`config.mk`:
```
export PLATFORM = ihp-sg13g2
export DESIGN_NAME = cpu_ifetch
export DESIGN_NICKNAME = d
export VERILOG_FILES = /design/src/rtl/cpu_pkg.sv /design/src/rtl/ifetch_len_decode.sv /design/src/rtl/cpu_ifetch.sv
export SDC_FILE = /design/constraint.sdc
export NUM_CORES = 1
export LEC_CHECK = 0
export BUFFER_PORTS_ARGS = -buffer_cell sg13g2_buf_2
export CAP_MARGIN = 10
export CORE_ASPECT_RATIO = 1.2
export CORE_MARGIN = 30
export CORE_UTILIZATION = 50
export CTS_CLUSTER_SIZE = 5
export DETAILED_ROUTE_END_ITERATION = 8
export PLACE_DENSITY = 0.81
export SLEW_MARGIN = 5
export SYNTH_ARGS = -nofsm -noshare
export SYNTH_HDL_FRONTEND = slang
export SYNTH_SLANG_ARGS = --single-unit
```
`constraint.sdc`:
```
create_clock -name clk -period 1.4 [get_ports clk]
set_input_delay 0.07 -clock clk [delete_from_list [all_inputs] [get_ports clk]]
set_output_delay 0.07 -clock clk [all_outputs]
set_load 0.01 [all_outputs]
```
`src/rtl/cpu_pkg.sv`:
```
// Shared CPU front-end definitions: fetch FSM states, instruction geometry and the
// opcode length table used by both fetch and decode.
package cpu_pkg;

  typedef enum logic [1:0] {
    StFetch,
    StWait,
    StHold,
    StDrain
  } fetch_state_e;

  localparam int unsigned InstrByteW     = 8;
  localparam int unsigned InstrMaxLen    = 3;
  localparam int unsigned OpcLenMsb      = 7;
  localparam int unsigned OpcLenLsb      = 6;
  localparam int unsigned ResetVectorDef = 0;

  // Two bits per entry, indexed by opcode[7:6]: 00->1, 01->2, 10->3, 11->1.
  localparam logic [7:0] LenTable = {2'd1, 2'd3, 2'd2, 2'd1};

  function automatic logic [1:0] instr_len_of(input logic [InstrByteW-1:0] opcode);
    logic [1:0] field;
    field = opcode[OpcLenMsb:OpcLenLsb];
    return LenTable[{field, 1'b0} +: 2];
  endfunction

endpackage

```
`src/rtl/ifetch_len_decode.sv`:
```
// Combinational instruction length decode from the first instruction byte.
module ifetch_len_decode
  import cpu_pkg::*;
(
  input  logic [InstrByteW-1:0] opcode,
  output logic [1:0]            len
);

  always_comb begin
    len = instr_len_of(opcode);
  end

endmodule

```
`src/rtl/cpu_ifetch.sv`:
```
// Instruction fetch stage: owns the PC, reads bytes over a req/ack handshake and
// hands complete 1-3 byte instructions to the decoder over valid/ready.
module cpu_ifetch
  import cpu_pkg::*;
#(
  parameter int unsigned ADDR_W       = 8,
  parameter int unsigned RESET_VECTOR = ResetVectorDef
) (
  input  logic                              clk,
  input  logic                              reset_,
  input  logic                              ifetch_en,
  input  logic                              pc_reset,
  input  logic                              pc_branch,
  input  logic [ADDR_W-1:0]                 branch_target,
  output logic                              mem_rd_req,
  output logic [ADDR_W-1:0]                 mem_addr,
  input  logic                              mem_rd_ack,
  input  logic [InstrByteW-1:0]             mem_rd_data,
  output logic                              instr_valid,
  input  logic                              instr_ready,
  output logic [InstrMaxLen*InstrByteW-1:0] instr_data,
  output logic [1:0]                        instr_len,
  output logic [ADDR_W-1:0]                 instr_pc
);

  localparam logic [ADDR_W-1:0] RstVec = ADDR_W'(RESET_VECTOR);

  fetch_state_e state_q, state_d;
  logic [ADDR_W-1:0] pc_q, pc_d;
  logic [ADDR_W-1:0] drain_addr_q, drain_addr_d;
  logic [ADDR_W-1:0] instr_pc_q, instr_pc_d;
  logic [1:0] count_q, count_d;
  logic [1:0] len_q, len_d;
  logic [InstrMaxLen*InstrByteW-1:0] data_q, data_d;

  logic [1:0] byte0_len, cur_len;
  logic req, ack, flush, last_byte;
  logic [ADDR_W-1:0] flush_pc;

  ifetch_len_decode u_len_decode (
    .opcode(mem_rd_data),
    .len   (byte0_len)
  );

  always_comb begin
    req       = (state_q == StFetch && ifetch_en) || state_q == StWait || state_q == StDrain;
    ack       = req & mem_rd_ack;
    flush     = pc_reset | pc_branch;
    flush_pc  = pc_reset ? RstVec : branch_target;
    cur_len   = (count_q == 2'd0) ? byte0_len : len_q;
    last_byte = (count_q + 2'd1) == cur_len;
  end

  always_comb begin
    state_d      = state_q;
    pc_d         = pc_q;
    drain_addr_d = drain_addr_q;
    instr_pc_d   = instr_pc_q;
    count_d      = count_q;
    len_d        = len_q;
    data_d       = data_q;

    unique case (state_q)
      StFetch, StWait: begin
        if (flush) begin
          pc_d    = flush_pc;
          count_d = 2'd0;
          // A raised request cannot be withdrawn; remember its address and swallow the data.
          if (req && !ack) begin
            state_d      = StDrain;
            drain_addr_d = pc_q;
          end else begin
            state_d = StFetch;
          end
        end else if (ack) begin
          pc_d = pc_q + ADDR_W'(1);
          case (count_q)
            2'd0: begin
              data_d     = {{(2*InstrByteW){1'b0}}, mem_rd_data};
              len_d      = byte0_len;
              instr_pc_d = pc_q;
            end
            2'd1:    data_d[2*InstrByteW-1:InstrByteW]   = mem_rd_data;
            default: data_d[3*InstrByteW-1:2*InstrByteW] = mem_rd_data;
          endcase
          if (last_byte) begin
            state_d = StHold;
            count_d = 2'd0;
          end else begin
            state_d = StFetch;
            count_d = count_q + 2'd1;
          end
        end else if (req) begin
          state_d = StWait;
        end
      end
      StHold: begin
        if (flush) begin
          pc_d    = flush_pc;
          state_d = StFetch;
        end else if (instr_ready) begin
          state_d = StFetch;
        end
      end
      StDrain: begin
        if (flush) begin
          pc_d = flush_pc;
        end
        if (ack) begin
          state_d = StFetch;
        end
      end
      default: state_d = StFetch;
    endcase
  end

  always_ff @(posedge clk) begin
    if (!reset_) begin
      state_q      <= StFetch;
      pc_q         <= RstVec;
      drain_addr_q <= RstVec;
      instr_pc_q   <= RstVec;
      count_q      <= 2'd0;
      len_q        <= 2'd1;
      data_q       <= '0;
    end else begin
      state_q      <= state_d;
      pc_q         <= pc_d;
      drain_addr_q <= drain_addr_d;
      instr_pc_q   <= instr_pc_d;
      count_q      <= count_d;
      len_q        <= len_d;
      data_q       <= data_d;
    end
  end

  always_comb begin
    mem_rd_req  = req;
    mem_addr    = (state_q == StDrain) ? drain_addr_q : pc_q;
    instr_valid = (state_q == StHold);
    instr_data  = data_q;
    instr_len   = len_q;
    instr_pc    = instr_pc_q;
  end

endmodule

```
# [Yosys cells after proc, flatten, opt, wreduce, memory -nomap -nowiden]
# Cells that the tools add are included.
[op_classes] div_mod_pow=0 n_eq_ne=10 n_mux=21 n_mul=0 order_cmp=0 n_bitwise=4 n_reduce_logical=19 shifts=1 add_sub_neg=2
[op_table] cell="one-hot mux 8 bit (2 select lines)" n=3
[op_table] cell="two-way mux 8 bit" n=5
[op_table] cell="two-way mux 2 bit" n=12
[op_table] cell="AND reduction 4 bit" n=3
[op_table] cell="AND reduction 3 bit" n=3
[op_table] cell="adder 8 x 1 -> 8 bit (second input constant)" n=1
[op_table] cell="variable part select 8 x 4 -> 2 bit (first input constant)" n=1
[op_table] cell="one-hot mux 2 bit (3 select lines)" n=1
[op_table] cell="== test 2 x 1 -> 1 bit (second input constant)" n=2
[op_table] cell="== test 2 bit (second input constant)" n=2
[op_table] cell="logical NOT 2 bit" n=2
[op_table] cell="!= test 4 bit (second input constant)" n=1
[op_table] cell="AND reduction 2 bit" n=2
[op_table] cell="nonzero test 2 bit" n=2
[op_table] cell="OR reduction 2 bit" n=2
[op_table] cell="!= test 3 x 1 -> 1 bit (second input constant)" n=1
[op_table] cell="!= test 3 bit (second input constant)" n=1
[op_table] cell="adder 2 x 1 -> 2 bit (second input constant)" n=1
[op_table] cell="== test 2 bit" n=1
[op_table] cell="logical AND 1 bit" n=2
[op_table] cell="logical OR 1 bit" n=2
[op_table] cell="!= test 2 x 1 -> 1 bit (second input constant)" n=1
[op_table] cell="!= test 2 bit (second input constant)" n=1
[op_table] cell="NOT 1 bit" n=2
[op_table] cell="3 further kinds" n=3
[totals] output_inout_bits=44 romBits=0 input_bits=23 ff_bits=54 latchBits=0 wordCells=66 mem_bits_rw=0 memories=0

# [Longest topological paths before layout]
# Gate-level depths: netlist of run 1.
[logic_depth] depth_word=10 depth_mapped=6 depth_no_buf=4

# [By module]
# From an unflattened synthesis of run 1, not the netlist that was laid out.
[unflattened] cells_unflattened=319 hier_area_um2=5334.1
[modules_own_cells] module="cpu_ifetch" instances=1 area_per_inst_um2=5310.6 seq_area_each_um2=2645.4 cells_each=317
[modules_own_cells] module="ifetch_len_decode" instances=1 area_per_inst_um2=23.6 seq_area_each_um2=0.0 cells_each=2

# [Worst setup path after synthesis of run 1]
# No wires, ideal clock.
[synth_path] path_kind="flip-flop to flip-flop" from="register state_q[1]" to="register len_q[1], in the netlist instr_len[1]" path_stages_with_launch=7 setup_slack_ps=267 period_less_slack_ps=1133 setup_time_ps=126 t_arrival_ps=1007 path_buffers=2 required_time_ps=1274 cell_sequence="dfrbpq_1 -> or3_1 -> buf_4 -> nor4_2 -> buf_8 -> nand2b_1 -> a21oi_1"
[synth_via] elab_chain_cells=6 word_cells_on_any_way=9 classes_between="eq/ne: 2; bitwise: 1; reduce/logical: 6"
[synth_lines] element="from (decl)" line="cpu_ifetch.sv:28" text="fetch_state_e state_q, state_d;"
[synth_lines] element="from (signal assigned)" line="cpu_ifetch.sv:119" text="state_q <= StFetch;"
[synth_lines] element="from (signal assigned)" line="cpu_ifetch.sv:127" text="state_q <= state_d;"
[synth_lines] element="logical NOT 2 bit" line="cpu_ifetch.sv:46, cpu_ifetch.sv:63"
[synth_lines] element="logical AND 1 bit" line="cpu_ifetch.sv:46" text="req = (state_q == StFetch && ifetch_en) || state_q == StWait || state_q == StDrain;"
[synth_lines] element="logical OR 1 bit (2 in a row)" line="cpu_ifetch.sv:46"
[synth_lines] element="AND 1 bit" line="cpu_ifetch.sv:47" text="ack = req & mem_rd_ack;"
[synth_lines] element="AND reduction 3 bit (no line) (*)"
[synth_lines] element="to (signal assigned)" line="cpu_ifetch.sv:132" text="len_q <= len_d;"
[synth_lines] element="to (decl)" line="cpu_ifetch.sv:33" text="logic [1:0] len_q, len_d;"
# Mark *: on every way between the ends. The rest lies on a longest branch, timed or not.
# A chain may end at the register's enable or synchronous reset.

# [Final worst setup path of run 1]
[layout_path] from="register state_q[0]" to="register data_q[13], in the netlist instr_data[13]"
[layout_via] elab_chain_cells=6 word_cells_on_any_way=9 classes_between="eq/ne: 2; bitwise: 1; reduce/logical: 6"
[layout_lines] element="logical NOT 2 bit" line="cpu_ifetch.sv:46, cpu_ifetch.sv:63"
[layout_lines] element="logical AND 1 bit" line="cpu_ifetch.sv:46"
[layout_lines] element="logical OR 1 bit (2 in a row)" line="cpu_ifetch.sv:46"
[layout_lines] element="AND 1 bit" line="cpu_ifetch.sv:47"
[layout_lines] element="AND reduction 4 bit (no line) (*)"
[layout_lines] element="to (signal assigned)" line="cpu_ifetch.sv:133" text="data_q <= data_d;"
[layout_lines] element="to (decl)" line="cpu_ifetch.sv:34" text="logic [InstrMaxLen*InstrByteW-1:0] data_q, data_d;"
# Marked as above.

==> results by group, run 1 <==
Outcome
  • Run status: complete, no violations

Synth
  • Share of the synthesized area in the top cell type: 0.517
  • Syn. warnings: 1
  • Ys flop type: dfrbpq_1
  • Xor/xnor share of the synthesized area: 0.0113
  • Sequential area share after synthesis: 0.517
  • Synth Register Bits: 54
  • Post-Synthesis Cells: 302
  • Compound-Gate Fraction of Synth Area: 0.120
  • Post-Syn Area: 0.00512 mm²
  • Main combinational cell family by area after synthesis: simple AND/OR/NAND/NOR gates
  • Avg Synthesized Cell Area: 16.9 µm²
  • Post-synthesis mux area share: 0.0674
  • Largest cells by area after synthesis: dfrbpq_1 (52%), mux2_1 (6.7%), a21oi_1 (5.1%)
  • Simple-gate share of the synthesized area: 0.235
  • Commonest cells in the netlist: dfrbpq_1 (54), nand2_1 (31), a21oi_1 (29), nand2b_1 (21), mux2_1 (19)
  • Top-count cell post-synth: dfrbpq_1
  • Synth unique cells: 30
  • Post-synth top area cell: dfrbpq_1

Timing
  • Tmin final: 1.27 ns
  • RSZ-0062 raised after global routing: no
  • Finish-stage setup viols: 0
  • Final Hold Fails: 0
  • Worst Tran Pin Value: 0.342 ns
  • Period utilization: 0.905
  • Max_slew headroom: 0.864
  • Final setup TNS: 0 ns
  • Max-fanout violation count: 0
  • F_max: 789 MHz
  • Layout Skew: 0.00575 ns
  • Max-slew violations: 0

Layout
  • Share of cells above drive strength 1: 0.178
  • Synthesis-to-layout area growth: 23.2%
  • Fillers: 549
  • Nets: 468
  • Diode count: 0
  • Fin cells: 445

Floorplan
  • N_taps: 0
  • # IOs: 67
  • Row cnt: 29
  • Starting Density: 0.509
  • Die area: 0.0260 mm²
  • Die W: 152 µm
  • Core Area: 0.0101 mm²
  • Die height: 171 µm

Clock network
  • Root buffer cell: buf_4
  • Clock sink count: 54
  • Reg clk slew, reported paths: 0.05 ns
  • Post-cts sizing count: 0
  • CTS max path bufs: 2
  • H-tree levels: 3
  • CTS tree: built
  • Worst-Skew Late Latency: 0.24 ns
  • Inserted Clock Buffers: 9

Worst setup path
  • Setup CP Type: reg2reg
  • R2R cell count: 6
  • Startpoint Class: flop
  • R2R Setup Slk: 0.13 ns
  • Worst endpoint required time: 1.50 ns
  • Data arrival time of the worst path: 1.37 ns
  • Crit Path Max Fanout: 7
  • RR Startpoint: state_q[0]
  • CP endpoint kind: flop
  • Reg-to-reg endpoint: instr_data[13]

Min path
  • Worst min path class: in2reg
  • Hold path depth: 3
  • Hold endpoint: pc_q[3]
  • Min-delay src: branch_target[3]

Detailed routing
  • Post-DR wirelength/cell: 25.0 µm
  • Via count: 2,404
  • Vias per inst: 5.40
  • DRC: 0
  • Metal4 routed WL: 309 µm
  • DRT Pass-1 Iters: 4
  • Metal2 Routed Length: 6.03 mm
  • DRT antenna net count: 0
  • DR WL Metal3: 4.79 mm
  • Final WL: 11.1 mm
  • Initial drt markers: 103

Pwr
  • Static leakage: 260 nW
  • Maximum VDD drop: 0.00580 V
  • Pwr dens: 461 mW/mm²

GRT
  • Global-route wire length before repair: 16.6 mm
  • Total GRT Usage: 0.0573
  • Initial antenna violation count: 0
  • Vias in the first global route: 2,453
  • Pin count of the biggest net entering global routing: 9
  • Total gr overflow: 0

Placed design
  • PortBufs: 66
  • Routability congestion estimate: 0.528
  • DP HPWL: 9.06 mm
  • Placed cell count: 432

Run
  • Maxcap violations: 0
-- logic make-up after synthesis --
group,after synthesis
AO/OA/AOI/OAI,63
XOR/XNOR,4
buffers and inverters,28
flip-flops,54
multiplexers,19
other,1
AND/OR/NAND/NOR,133
-- sequential cells by signal (all words and copies together) (netlist names) --
signal / count
pc_q: 8
state_q: 2
drain_addr_q: 8
instr_pc: 8
instr_len: 2
instr_data: 24
count_q: 2
-- cells in the final DEF (no fill, tap or decap), types with 3 or more instances in the layout --
cell type and n:
or2_1 7, nand2b_1 21, mux2_1 19, nand2_1 31, inv_1 13, dfrbpq_1 54
and2_1 15, and4_1 4, and3_1 3, a21oi_1 29, nand3_1 9, nor3_1 12
or3_1 4, buf_4 9, buf_1 28, a22oi_1 12, nor2b_1 6, a221oi_1 3
o21ai_1 17, nor2_1 16, buf_2 66, tiehi 54
-- worst max path at each step --
stage	startpoint	cells past startpoint	to	slack (ns)
6_report	state_q[0]	6	instr_data[13]	0.13
5_1_grt	state_q[0]	6	instr_data[13]	0.05
4_1_cts	state_q[1]	5	instr_pc[6]	0.13
3_5_place_dp	state_q[1]	5	instr_pc[6]	0.15
3_3_place_gp	state_q[0]	6	instr_data[8]	0.22
2_1_floorplan	state_q[1]	6	instr_len[1]	0.27
-- area by class of cell --
cell class / instances / area (µm²) / area share
clock buffers: 9 / 131 / 0.0207
clock inverters: 2 / 10.9 / 0.00173
inverters: 11 / 59.9 / 0.00950
multi-input cells: 219 / 2220 / 0.353
flip-flops and latches: 54 / 2650 / 0.420
tie cells: 54 / 392 / 0.0622
repair buffers: 96 / 842 / 0.134
-- timing repair --
action,in CTS,in global routing
setup buffers,0,1
hold buffers,0,1
endpoints found under the hold margin,0,1
endpoints found under the setup margin,0,2
-- metal layers --
metal,track usage,vias to the layer above,part of all wire
Metal5,0,-,0
Metal4,0,0,0.028
Metal3,0.0856,51,0.43
Metal2,0.152,1039,0.54
Metal1,-,1314,-
-- stage by stage --
stage	power [mW]	cell area [µm²]	hold slack, ns	setup slack [ns]	utilization
floorplan	2.28	5500	0.176	0.267	-
global placement	2.36	6120	0.259	0.219	0.609
detailed placement	2.36	6120	0.262	0.154	0.609
CTS	2.92	6270	0.000671	0.134	0.623
global route	3.00	6310	0.00668	0.0459	0.627
finish	2.91	6310	0.0250	0.133	0.627
-- critical path: stages, from the launching register on --
cell,delay [ns]
dfrbpq_1,0.24
o21ai_1,0.13
buf_1,0.16
nor3_2,0.20
buf_1,0.18
nand3_1,0.11
a21oi_1,0.11
-- power breakdown --
part,internal (mW),switching [mW],total [mW]
registers,2.11,0.0180,2.12
logic,0.0900,0.124,0.214
clock network,0.242,0.326,0.567
total,2.44,0.468,2.91
Power figures use the tool's default switching activity.
==> run 2, diff against run 1 <==
--- a/config.mk
+++ b/config.mk
@@ -9,10 +9,10 @@
 export CAP_MARGIN = 10
 export CORE_ASPECT_RATIO = 1.2
 export CORE_MARGIN = 30
-export CORE_UTILIZATION = 50
+export CORE_UTILIZATION = 55
 export CTS_CLUSTER_SIZE = 5
 export DETAILED_ROUTE_END_ITERATION = 8
-export PLACE_DENSITY = 0.81
+export PLACE_DENSITY = 0.88
 export SLEW_MARGIN = 5
 export SYNTH_ARGS = -nofsm -noshare
 export SYNTH_HDL_FRONTEND = slang
==> constraint.sdc (replaced) <==
create_clock -name clk -period 1.4 [get_ports clk]
set_input_delay 0.07 -clock clk [delete_from_list [all_inputs] [get_ports clk]]
set_output_delay 0.07 -clock clk [all_outputs]
set_load 0.1 [all_outputs]
==> results by group, run 2 (synthesis gave the netlist of run 1 again) <==
Clock network
  • Reg clk slew, reported paths: 0.05 ns
  • Clock sink count: 54
  • Worst-Skew Late Latency: 0.24 ns
  • Root buffer cell: buf_4
  • Hold-fix buffers, CTS: 0
  • Inserted Clock Buffers: 9
  • CTS tree: built
  • Post-cts sizing count: 0
  • CTS max path bufs: 2
  • Post-CTS Setup Bufs: 0
  • H-tree levels: 3

Placed design
  • Placed cell count: 429
  • Routability congestion estimate: 0.538
  • DP HPWL: 9.23 mm
  • PortBufs: 66

Timing
  • Final setup TNS: 0 ns
  • Period utilization: 0.936
  • Max_slew headroom: 0.879
  • Layout Skew: 0.00769 ns
  • Max-fanout violation count: 0
  • Max-slew violations: 0
  • Final Hold Fails: 0
  • Finish-stage setup viols: 0
  • Tmin final: 1.31 ns
  • Worst Tran Pin Value: 0.304 ns
  • WHS: 0.0294 ns
  • F_max: 763 MHz

Layout
  • Most common cell after layout, fill and taps aside: buf_2
  • Fillers: 443
  • Share of cells above drive strength 1: 0.184
  • Synthesis-to-layout area growth: 22.5%
  • Max FFs per register: 24
  • Fin cells: 441
  • Nets: 464
  • Area of the multi-input gates: 0.00222 mm²
  • Diode count: 0
  • Most frequent cells in the layout: buf_2 (68), dfrbpq_1 (54), tiehi (54)
  • Register area: 0.00265 mm²

GRT
  • Vias in the first global route: 2,600
  • Total GRT Usage: 0.0621
  • Initial antenna violation count: 0
  • Pin count of the biggest net entering global routing: 9
  • Total gr overflow: 0
  • Global-route wire length before repair: 17.1 mm

Worst setup path
  • Crit-path most repeated cell: o21ai_1
  • Setup CP Type: reg2reg
  • CP peak stage delay: 0.28 ns
  • Startpoint Class: flop
  • Critical path's top delay family: compound AO/OA/AOI/OAI gates
  • Critical-path top delay cell: o21ai_1
  • Data arrival time of the worst path: 1.41 ns
  • Crit Path Max Fanout: 7
  • Worst endpoint required time: 1.50 ns
  • Number of buffers and inverters on the critical path: 1
  • CP endpoint kind: flop
  • Worst path cell trace: o21ai_1 > buf_1 > o21ai_1 > and4_1 > nor3_1

Pwr
  • Static leakage: 194 nW
  • Maximum VDD drop: 0.00482 V
  • Pwr dens: 474 mW/mm²

Detailed routing
  • DR WL Metal3: 4.94 mm
  • DRT antenna net count: 0
  • Via count: 2,522
  • Final WL: 11.2 mm
  • Metal2 Routed Length: 5.61 mm
  • Post-DR wirelength/cell: 25.5 µm
  • DRC: 0
  • Metal4 routed WL: 650 µm
  • Vias per inst: 5.72
  • Initial drt markers: 148
  • DRT Pass-1 Iters: 4
  • Highest metal used: Metal5

Floorplan
  • N_taps: 0
  • Die W: 148 µm
  • Die height: 166 µm
  • Starting Density: 0.574
  • Row cnt: 27
  • # IOs: 67
  • Core Area: 0.00892 mm²
  • Die area: 0.0245 mm²

Outcome
  • Run status: complete, no violations

Run
  • Maxcap violations: 0

Min path
  • Worst min path class: in2reg
-- run 2: cell types whose count changed in the layout (fill, tap and decap cells not counted), sizes merged --
| cell | before | now |
|---|---|---|
| buf | 104 | 101 |
| dlygate4sd3 | 1 | 0 |
-- run 2: area by class of cell --
type                       count  area share
sequential                    54       0.422
clock inverter                 2     0.00174
clock buffer                   9      0.0208
tie                           54      0.0625
multi-input combinational    219       0.355
inverter                      11     0.00955
timing repair buffer          92       0.129
-- run 2: tightest hold or removal path, delay by kind of cell --
kind / cells / cell delay (ns)
AOI/OAI and AO/OA: 1 / 0.05
buffers and inverters: 1 / 0.08
and+or+nand+nor: 1 / 0.04
-- run 2: worst paths after layout --
path	start	end	slack (ns)	cells past startpoint
hold / removal	mem_rd_data[3]	instr_data[3]	0.03	3
setup reg to reg	state_q[0]	pc_q[6]	0.09	5
hold reg to reg	instr_pc[4]	instr_pc[4]	0.30	2
setup / recovery	state_q[0]	pc_q[6]	0.09	5
-- run 2: per-layer routing --
layer / GRT usage / vias up
Metal3: 0.0994 / 101
Metal2: 0.154 / 1109
Metal5: 0 / -
Metal4: 0 / 2
Metal1: - / 1310
-- run 2: stage by stage --
step	power (mW)	cell area [µm²]	utilization	setup slack, ns
after floorplan	2.35	5500	-	0.252
after global placement	2.43	6120	0.687	0.219
after detailed placement	2.44	6120	0.687	0.113
after CTS	2.99	6260	0.702	0.0903
after global routing	3.07	6270	0.703	-0.0137
final	2.97	6270	0.703	0.0898
-- run 2: power by group --
part           total (mW)  internal (mW)  switching (mW)
logic               0.285         0.0887           0.197
clock network       0.561          0.241           0.320
registers            2.12           2.11          0.0190
total                2.97           2.44           0.535
